### config.mk
export PLATFORM = ihp-sg13g2
export DESIGN_NAME = vga_text_writer
export DESIGN_NICKNAME = d
export VERILOG_FILES = /design/src/rtl/vga_text_writer.sv
export SDC_FILE = /design/constraint.sdc
export NUM_CORES = 1
export LEC_CHECK = 0
export ABC_CLOCK_PERIOD_IN_PS = 2300
export BUFFER_PORTS_ARGS = -buffer_cell sg13g2_buf_2
export CAP_MARGIN = 20
export CORE_MARGIN = 20
export CORE_UTILIZATION = 35
export DETAILED_ROUTE_END_ITERATION = 8
export GPL_TIMING_DRIVEN = 0
export SLEW_MARGIN = 20
export SYNTH_ARGS = -nofsm -noshare
export SYNTH_HDL_FRONTEND = slang
export SYNTH_SLANG_ARGS = --single-unit
### constraint.sdc
create_clock -name clk -period 2.3 [get_ports clk]
set_input_delay 0.115 -clock clk [delete_from_list [all_inputs] [get_ports clk]]
set_output_delay 0.115 -clock clk [all_outputs]
set_load 0.005 [all_outputs]
### src/rtl/vga_text_writer.sv
// Text-mode writer for a 40x30 character VRAM. Commands place characters
// at a hardware cursor, move the cursor, or clear the screen. A line feed
// or wrap past the last row scrolls the screen up by one row.
// Handshake: a command transfers on a rising edge where cmd_valid and
// cmd_ready are both high; cmd_ready is high only while the FSM is IDLE,
// and the upstream holds the command stable until it is taken.
module vga_text_writer (
    input  logic        clk,
    input  logic        reset,
    input  logic        cmd_valid,
    output logic        cmd_ready,
    input  logic [1:0]  cmd_op,
    input  logic [15:0] cmd_data,
    input  logic [2:0]  cmd_color,
    output logic        vram_we,
    output logic [10:0] vram_addr,
    output logic [18:0] vram_din,
    output logic        vram_re,
    input  logic [18:0] vram_rdata,
    output logic [4:0]  cursor_row,
    output logic [5:0]  cursor_col,
    output logic        busy
);

    localparam logic [18:0] BLANK    = 19'h00020;
    localparam logic [4:0]  LAST_ROW = 5'd29;
    localparam logic [5:0]  LAST_COL = 6'd39;
    localparam logic [15:0] CODE_LF  = 16'h000A;
    localparam logic [15:0] CODE_CR  = 16'h000D;
    localparam logic [15:0] CODE_BS  = 16'h0008;

    typedef enum logic [2:0] {IDLE, PUT, SCR_RD, SCR_WR, SCR_CLR, CLR} state_t;

    state_t      state, state_n;
    logic [4:0]  row_n;
    logic [5:0]  col_n;
    logic [4:0]  cell_row, cell_row_n;
    logic [5:0]  cell_col, cell_col_n;
    logic        we_n, re_n, ready_n;
    logic        put_bs, put_bs_n;
    logic        din_sel, din_sel_n;
    logic [10:0] addr_n;
    logic [18:0] din_q, din_n;
    logic        accept;
    logic [4:0]  cmd_row;
    logic [5:0]  cmd_col;

    assign accept  = cmd_valid && cmd_ready;
    assign cmd_row = cmd_data[10:6];
    assign cmd_col = cmd_data[5:0];
    assign busy    = ~cmd_ready;

    // Read data only arrives in the SCR_WR cycle itself, so during that cycle
    // it is forwarded straight onto the write data; otherwise din is a flop.
    assign vram_din = din_sel ? vram_rdata : din_q;

    // Next-state, cursor, cell-counter and registered-output computation.
    always_comb begin
        state_n    = state;
        row_n      = cursor_row;
        col_n      = cursor_col;
        cell_row_n = cell_row;
        cell_col_n = cell_col;
        put_bs_n   = put_bs;
        we_n       = 1'b0;
        re_n       = 1'b0;
        din_sel_n  = 1'b0;
        addr_n     = vram_addr;
        din_n      = din_q;
        case (state)
            IDLE: begin
                if (accept) begin
                    case (cmd_op)
                        2'b00: begin
                            if (cmd_data == CODE_LF) begin
                                col_n = 6'd0;
                                if (cursor_row == LAST_ROW) begin
                                    state_n    = SCR_RD;
                                    cell_row_n = 5'd0;
                                    cell_col_n = 6'd0;
                                    re_n       = 1'b1;
                                    addr_n     = {5'd1, 6'd0};
                                end else begin
                                    row_n = cursor_row + 5'd1;
                                end
                            end else if (cmd_data == CODE_CR) begin
                                col_n = 6'd0;
                            end else if (cmd_data == CODE_BS) begin
                                if (cursor_col != 6'd0) begin
                                    state_n  = PUT;
                                    put_bs_n = 1'b1;
                                    we_n     = 1'b1;
                                    addr_n   = {cursor_row, cursor_col - 6'd1};
                                    din_n    = BLANK;
                                end
                            end else begin
                                state_n  = PUT;
                                put_bs_n = 1'b0;
                                we_n     = 1'b1;
                                addr_n   = {cursor_row, cursor_col};
                                din_n    = {cmd_color, cmd_data};
                            end
                        end
                        2'b01: begin
                            if (cmd_row <= LAST_ROW && cmd_col <= LAST_COL) begin
                                row_n = cmd_row;
                                col_n = cmd_col;
                            end
                        end
                        2'b10: begin
                            state_n    = CLR;
                            cell_row_n = 5'd0;
                            cell_col_n = 6'd0;
                            we_n       = 1'b1;
                            addr_n     = 11'd0;
                            din_n      = BLANK;
                        end
                        default: begin
                        end
                    endcase
                end
            end
            PUT: begin
                state_n = IDLE;
                if (put_bs) begin
                    col_n = cursor_col - 6'd1;
                end else if (cursor_col == LAST_COL) begin
                    col_n = 6'd0;
                    if (cursor_row == LAST_ROW) begin
                        state_n    = SCR_RD;
                        cell_row_n = 5'd0;
                        cell_col_n = 6'd0;
                        re_n       = 1'b1;
                        addr_n     = {5'd1, 6'd0};
                    end else begin
                        row_n = cursor_row + 5'd1;
                    end
                end else begin
                    col_n = cursor_col + 6'd1;
                end
            end
            SCR_RD: begin
                state_n   = SCR_WR;
                we_n      = 1'b1;
                din_sel_n = 1'b1;
                addr_n    = {cell_row, cell_col};
            end
            SCR_WR: begin
                state_n = SCR_RD;
                if (cell_col == LAST_COL) begin
                    cell_col_n = 6'd0;
                    if (cell_row == LAST_ROW - 5'd1) begin
                        state_n = SCR_CLR;
                    end else begin
                        cell_row_n = cell_row + 5'd1;
                    end
                end else begin
                    cell_col_n = cell_col + 6'd1;
                end
                if (state_n == SCR_RD) begin
                    re_n   = 1'b1;
                    addr_n = {cell_row_n + 5'd1, cell_col_n};
                end else begin
                    we_n   = 1'b1;
                    addr_n = {LAST_ROW, 6'd0};
                    din_n  = BLANK;
                end
            end
            SCR_CLR: begin
                if (cell_col == LAST_COL) begin
                    state_n = IDLE;
                end else begin
                    cell_col_n = cell_col + 6'd1;
                    we_n       = 1'b1;
                    addr_n     = {LAST_ROW, cell_col_n};
                    din_n      = BLANK;
                end
            end
            CLR: begin
                if (cell_col == LAST_COL) begin
                    cell_col_n = 6'd0;
                    if (cell_row == LAST_ROW) begin
                        state_n = IDLE;
                        row_n   = 5'd0;
                        col_n   = 6'd0;
                    end else begin
                        cell_row_n = cell_row + 5'd1;
                    end
                end else begin
                    cell_col_n = cell_col + 6'd1;
                end
                if (state_n == CLR) begin
                    we_n   = 1'b1;
                    addr_n = {cell_row_n, cell_col_n};
                    din_n  = BLANK;
                end
            end
            default: state_n = IDLE;
        endcase
        ready_n = (state_n == IDLE);
    end

    // State, cursor, counters and all port registers; reset aborts any sweep.
    always_ff @(posedge clk or posedge reset) begin
        if (reset) begin
            state      <= IDLE;
            cursor_row <= 5'd0;
            cursor_col <= 6'd0;
            cell_row   <= 5'd0;
            cell_col   <= 6'd0;
            put_bs     <= 1'b0;
            vram_we    <= 1'b0;
            vram_re    <= 1'b0;
            vram_addr  <= 11'd0;
            din_q      <= 19'd0;
            din_sel    <= 1'b0;
            cmd_ready  <= 1'b0;
        end else begin
            state      <= state_n;
            cursor_row <= row_n;
            cursor_col <= col_n;
            cell_row   <= cell_row_n;
            cell_col   <= cell_col_n;
            put_bs     <= put_bs_n;
            vram_we    <= we_n;
            vram_re    <= re_n;
            vram_addr  <= addr_n;
            din_q      <= din_n;
            din_sel    <= din_sel_n;
            cmd_ready  <= ready_n;
        end
    end

endmodule

# == Word level (Yosys, flattened, before mapping) ==
# Index checks and enable logic that the tools add are counted.
# totals
ff_bits,60
out_inout_bits,45
# classes
addsub,6
n_lt_le_gt_ge,2
n_eq_ne,36
n_mux,104
bitwise,3
reduce_logical,19
# op_table
cell,count
two-way mux 19 bit,9
two-way mux 11 bit,11
two-way mux 5 bit,18
two-way mux 6 bit,15
case mux 19 bit (4 select lines),1
case mux 11 bit (6 select lines),1
== test 16 x 4 -> 1 bit (second input constant),3
two-way mux 3 bit,13
case mux 19 bit (2 select lines),1
AND reduction 9 bit,3
case mux 6 bit (2 select lines),2
case mux 6 bit (4 select lines),1
case mux 11 bit (2 select lines),1
case mux 5 bit (2 select lines),2
case mux 5 bit (4 select lines),1
two-way mux 1 bit,18
case mux 3 bit (6 select lines),1
case mux 6 bit (3 select lines),1
inequality test 2 bit (second input constant),8
adder 5 x 1 -> 5 bit (second input constant),3
== test 5 bit (second input constant),3
case mux 5 bit (3 select lines),1
AND reduction 7 bit,2
adder 6 x 1 -> 6 bit (second input constant),2
28 further kinds,49

# == Logic depth before layout (Yosys ltp) ==
# Gate-level depths: netlist of run 1.
# depth
depth_word,9
depth_mapped,10

# == Least setup slack after synthesis of run 1 ==
# No wires, ideal clock.
# synth_timing
path_type,register to register
from,register cursor_col[0]
to,register din_q[5]
arrival_ps,1304
required_time_ps,2178
slack_ps,874
path_stages_with_launch,11
n_path_buf,3
period_less_slack_ps,1426
path_cell_list,dfrbpq_1 buf_16 nor3_2 nand3b_1 a21oi_2 or2_2 nand3_1 o21ai_1 buf_8 buf_16 mux2_1
# synth_between
elab_chain_cells,3
# synth_lines
item,line_no,source
start: declaration,21,"output logic [5:0] cursor_col,"
start signal: assignment,221,cursor_col <= col_n;
nonzero test 6 bit,89,if (cursor_col != 6'd0) begin
inequality test 4 bit (no line),-,
AND reduction 9 bit (no line),-,
end signal: assignment,228,din_q <= din_n;
end: declaration,43,"logic [18:0] din_q, din_n;"
# Every way passes these cells.
# A chain may end at the register's enable or synchronous reset.

# == Worst setup path in the final report of run 1 ==
# layout_timing
from,register cursor_col[0]
to,register din_q[3]
# Same word-level chain as after synthesis.

==> results of run 1 <==
-- per-layer routing --
metal / part of all wire / up-vias / routed length [um] / track usage
Metal4: 0.061 / 10 / 1300 / 0.00412
Metal2: 0.50 / 2181 / 10700 / 0.196
Metal5: 0.0042 / - / 89 / 0
Metal1: - / 2265 / - / -
Metal3: 0.43 / 234 / 9160 / 0.115
-- final cells by class --
type / count / area (sq um)
flip-flops and latches: 60 / 2940
inverters: 24 / 131
plain buffers: 47 / 695
fillers: 1349 / 12400
clock inverters: 4 / 21.8
multi-input cells: 417 / 4400
clock buffers: 17 / 749
repair buffers: 133 / 1120
-- logic make-up (layout without fill, tap and decap cells) --
family,Yosys count,in the layout,synth area share
simple gates,215,215,0.243
compound gates,146,146,0.179
buf+inv,71,225,0.101
flops,60,60,0.360
mux,40,40,0.0889
xor+xnor,16,16,0.0284
-- power groups by stage --
stage	combinational (mW)	sequential (mW)	clock [mW]
3_5_place_dp	2.41	2.27	0
5_1_grt	2.70	2.29	1.53
2_1_floorplan	1.64	2.21	0
3_3_place_gp	2.27	2.26	0
6_report	2.46	2.25	1.46
4_1_cts	2.44	2.26	1.47
-- through the flow --
step / instances / utilization
after floorplan: 548 / -
after global placement: 633 / 0.398
after detailed placement: 676 / 0.412
after CTS: 698 / 0.447
after global routing: 702 / 0.448
final: 702 / 0.448
-- cells in the mapped netlist, types with 14 or more instances --
cell and instances:
o21ai_1 65, dfrbpq_1 60, nor2_1 44, a21oi_1 40
mux2_1 40, nand2_1 32, nor3_1 26, and2_1 25
inv_1 24, nand3_1 18, a22oi_1 17, buf_1 17
a21o_1 14
-- flip-flops by register name, summed over array words and instances (netlist names), 3 cells and up --
register and count:
cell_col 6, cell_row 5, cursor_col 6, cursor_row 5, din_q 19, state 3, vram_addr 11
-- final timing paths --
kind                            endpoint          start  cells after the start
setup / recovery                din_q[3]  cursor_col[0]                     13
hold / removal             cursor_col[3]    cmd_data[3]                      3
setup reg to reg                din_q[3]  cursor_col[0]                     13
hold reg to reg             vram_addr[7]   vram_addr[7]                      2
max in group asynchronous       din_q[0]          reset                      4
min in group asynchronous   vram_addr[3]          reset                      3
-- worst reg2reg max path: stages, from the launching register on --
cell and delay [ns]:
dfrbpq_1 0.21, buf_16 0.09, buf_1 0.15, nor3_2 0.18, nand3b_1 0.19, a21oi_2 0.10, or2_2 0.10, nand3_1 0.08
o21ai_1 0.10, buf_8 0.12, buf_2 0.16, buf_16 0.11, buf_1 0.21, mux2_1 0.22
-- what timing repair did --
item | CTS | global route
pin swaps | 1 | 1
setup buffers | 1 | 4
resized for setup | 1 | 0
setup endpoints to repair | 8 | 8
==> impl_metrics.ini, run 1 <==
[cts]
ctsHoldBuffers = 0
clock_sinks = 60
cts_root_buf = buf_8
htree_num_levels = 4
tritoncts = done
cts_buffer_depth = 2
clkTransAtPathRegs_ns = 0.03
cts_buffers = 17
clk_latency_ns = 0.31

[critical_path]
cp.arrival_ns = 2.33
r2r_setup_slack_ns = 0.15
cp.required_ns = 2.49
start_kind = flop
crit_fanout = 8
cp_cell_sequence = buf_16 > buf_1 > nor3_2 > nand3b_1 > a21oi_2 > or2_2 > nand3_1 > o21ai_1 > buf_8 > buf_2 > buf_16 > buf_1 > mux2_1
cp.buffers_inverters = 6
worstSetupEndpointType = flop
max_stage_delay_ns = 0.22
critical_path_class = flop to flop
crit_family = buffers and inverters
cpMaxStageDelayCell = mux2_1

[sta]
relSlewSlack = 0.858
slew_viol_final = 0
fanout_violations = 1
whs_ns = 0.0415
period_share = 0.934
finalHoldViolCount = 0
clock.fmax_ghz = 0.466
worstMarginPinSlew_ns = 0.357
worst_slack_ns = 0.152
rsz0062_at_grt = false
finalSetupTns_ns = 0
setup_violations = 0
skew_ns = 0.0267
period_minus_slack_ns = 2.15

[power]
comb_power_share = 0.399
swShare = 0.304
pwr-share-seq = 0.365
clkPwrFrac = 0.236
power_density_nw_per_um2 = 614
vdd_drop_max_mv = 14.8
power_mw = 6.18
internal_power_mw = 4.30
power_leakage_nw = 844
p_switching_mw = 1.88

[yosys]
syn_area_sq_um = 8160
synth_cell_type_count = 35
syn_nets = 591
ys_seq_area_frac = 0.360
avgSynthCellArea_sq_um = 14.9
synth_top_flop_cell = dfrbpq_1
synthTopCellsByArea = dfrbpq_1 36%, mux2_1 8.9%, o21ai_1 7.2%
synthCells = 548
synth_top_area_frac = 0.360
yosys_warnings = 1
yosysTopAreaCell = dfrbpq_1
yosys_register_bits = 60

[finish]
mostFrequentLayoutCells = 97 x buf_2, 65 x o21ai_1, 64 x buf_1, 60 x dfrbpq_1, 44 x nor2_1
synthToLayoutAreaGrowth_pct = 23.2
postLayoutCellArea_sq_um = 10100
drive_gt1_frac = 0.217
num_antenna_cells = 0
mostFrequentLayoutCell = buf_2
nNetsFinal = 743

[route]
routedWlPerCell_um = 30.2
wirelength_um = 21200
drc = 0
dr.pass1.iters = 5
num_vias = 4690
drt-initial-drc-count = 437
vias_per_cell = 6.68
final_antenna_net_count = 0

[grt]
overflow = 0
grt_pass1_wl_um = 31900
grt_max_degree = 17
grt_pass1_vias = 4577
grt_use_total = 0.0765
antenna_found_initial = 0

[floorplanning]
io_pins = 88
std_cell_rows = 39
taps = 0
fp.dieW_um = 193
die-area_sq_um = 37100
start_util = 0.364
core_sq_um = 22400
die_h_um = 193

[outcome]
violations = max-fanout violations
outcome = complete, but fails checks

[worst_hold_path]
hp-class = input port to flop

[placed_design]
dpl_cell_area_sq_um = 9250
io_buffers = 85
dp_hpwl_um = 17000
pre_cts_ws_ns = -0.110
gp_congestion = 0.503

[run]
maxCapViolations = 0
Power figures use the tool's default switching activity.
==> run 2, diff against run 1 <==
--- a/config.mk
+++ b/config.mk
@@ -5,7 +5,7 @@
 export SDC_FILE = /design/constraint.sdc
 export NUM_CORES = 1
 export LEC_CHECK = 0
-export ABC_CLOCK_PERIOD_IN_PS = 2300
+export ABC_CLOCK_PERIOD_IN_PS = 2720
 export BUFFER_PORTS_ARGS = -buffer_cell sg13g2_buf_2
 export CAP_MARGIN = 20
 export CORE_MARGIN = 20
==> constraint.sdc (replaced) <==
create_clock -name clk -period 2.72 [get_ports clk]
set_input_delay 0.136 -clock clk [delete_from_list [all_inputs] [get_ports clk]]
set_output_delay 0.136 -clock clk [all_outputs]
set_load 0.005 [all_outputs]
==> run 2 against run 1 <==
Against the previous run: the run still ends with max-fanout violations unresolved; largest cell class unchanged; count of clock-buffer cells in the layout unchanged; non-clock buffer count fell by 5; wire length down 0.71%; sequential cell count unchanged; die area is the same; largest power group unchanged; clock power decreased by 16%.
==> impl_metrics.ini, run 2 (synthesis results as in run 1) <==
[outcome]
outcome = complete, but fails checks
violations = max-fanout violations

[finish]
multiInputGateArea_sq_um = 4400
num_antenna_cells = 0
fill_cells = 1350
reg_top3 = din_q (19), vram_addr (11)
mostFrequentLayoutCells = 96 x buf_2, 65 x o21ai_1, 60 x buf_1, 60 x dfrbpq_1, 44 x nor2_1
top_register = din_q
largest_reg_flops = 19
synthToLayoutAreaGrowth_pct = 22.7
mostFrequentLayoutCell = buf_2
drive_gt1_frac = 0.217
seq_area_sq_um = 2940
postLayoutCellArea_sq_um = 10000
nNetsFinal = 738

[cts]
tritoncts = done
clkTransAtPathRegs_ns = 0.03
clk_latency_ns = 0.30
ctsHoldBuffers = 0
cts_resized = 0
clock_sinks = 60
htree_num_levels = 4
cts_buffers = 17
cts_root_buf = buf_8
cts_setup_buffers = 0
cts_buffer_depth = 2

[placed_design]
io_buffers = 85
gp_congestion = 0.503
dpl_cell_area_sq_um = 9250
dp_hpwl_um = 17000

[floorplanning]
std_cell_rows = 39
fp.dieW_um = 193
start_util = 0.364
core_sq_um = 22400
die-area_sq_um = 37100
die_h_um = 193
taps = 0
io_pins = 88

[sta]
clock.fmax_ghz = 0.413
relSlewSlack = 0.854
whs_ns = 0.0658
fanout_violations = 1
period_share = 0.890
slew_viol_final = 0
finalHoldViolCount = 0
worstMarginPinSlew_ns = 0.367
finalSetupTns_ns = 0
setup_violations = 0
period_minus_slack_ns = 2.42
rsz0062_at_grt = false
skew_ns = 0.0162

[route]
vias_per_cell = 6.65
dr.pass1.iters = 5
wirelength_um = 21100
drc = 0
final_antenna_net_count = 0
drt-initial-drc-count = 428
routedWlPerCell_um = 30.2
num_vias = 4632

[run]
maxCapViolations = 0

[power]
power_density_nw_per_um2 = 518
power_leakage_nw = 847
power_mw = 5.19
vdd_drop_max_mv = 12.5

[critical_path]
start_kind = flop
crit_fanout = 8
r2r_setup_slack_ns = 0.30
crit_path_end = din_q[3]
cp.required_ns = 2.90
r2r.worst_path.cells = 13
worstSetupEndpointType = flop
cp.arrival_ns = 2.60
r2r_end = din_q[3]
rr_startpoint = cursor_col[0]
crit_path_start = cursor_col[0]
critical_path_class = flop to flop

[grt]
grt_use_total = 0.0764
grt_pass1_vias = 4570
antenna_found_initial = 0
gr-usage-metal3 = 0.115
grt_pass1_wl_um = 31800
grt.metal2_usage = 0.196
use_metal4 = 0.00412
overflow = 0
grt_max_degree = 17
busiest_layer = Metal2

[worst_hold_path]
min_path_cells = 3
hp-class = input port to flop
## run 2: changes by cell type in the layout (fill, tap and decap cells not counted)
cell / previous run / this run
buf_1: 64 / 60
buf_2: 97 / 96
## run 2: worst min path at each step
stage,start,endpoint,slack (ns)
2_1_floorplan,vram_addr[4],vram_addr[4],0.27
3_3_place_gp,vram_addr[4],vram_addr[4],0.28
3_5_place_dp,vram_addr[4],vram_addr[4],0.28
4_1_cts,cmd_data[3],cursor_col[3],0.03
5_1_grt,cmd_data[5],cursor_col[5],0.02
6_report,cmd_data[3],cursor_col[3],0.07
## run 2: layout make-up
| class | instances | share of cell area |
|---|---|---|
| Clock buffer | 17 | 0.0748 |
| Sequential cell | 60 | 0.293 |
| Timing Repair Buffer | 128 | 0.108 |
| Multi-Input combinational cell | 417 | 0.439 |
| Buffer | 47 | 0.0694 |
| Clock inverter | 4 | 0.00217 |
| Inverter | 24 | 0.0130 |
## run 2: through the flow
stage / util / setup slack, ns / cells
after floorplan: - / 1.29 / 548
after global placement: 0.398 / 0.822 / 633
after detailed placement: 0.412 / 0.310 / 676
after CTS: 0.447 / 0.297 / 697
after global routing: 0.447 / 0.126 / 697
final: 0.447 / 0.298 / 697
## run 2: report_power, final
part	switching (mW)	internal [mW]
logic	1.06	0.995
registers	0.169	1.74
clock network	0.349	0.883
## run 2: worst max-delay path, stage by stage (launching register included)
cell and delay, ns:
dfrbpq_1 0.21, buf_16 0.09, buf_1 0.15, nor3_2 0.23, nand3b_1 0.28, a21oi_2 0.11
or2_2 0.10, nand3_1 0.08, o21ai_1 0.09, buf_8 0.12, buf_1 0.24, buf_16 0.15
buf_1 0.22, mux2_1 0.22
## run 2: metal layers
metal   up-vias  routed length, um
Metal1     2254                  -
Metal2     2160              10700
Metal3      208               9130
Metal5        -                 42
Metal4       10               1230
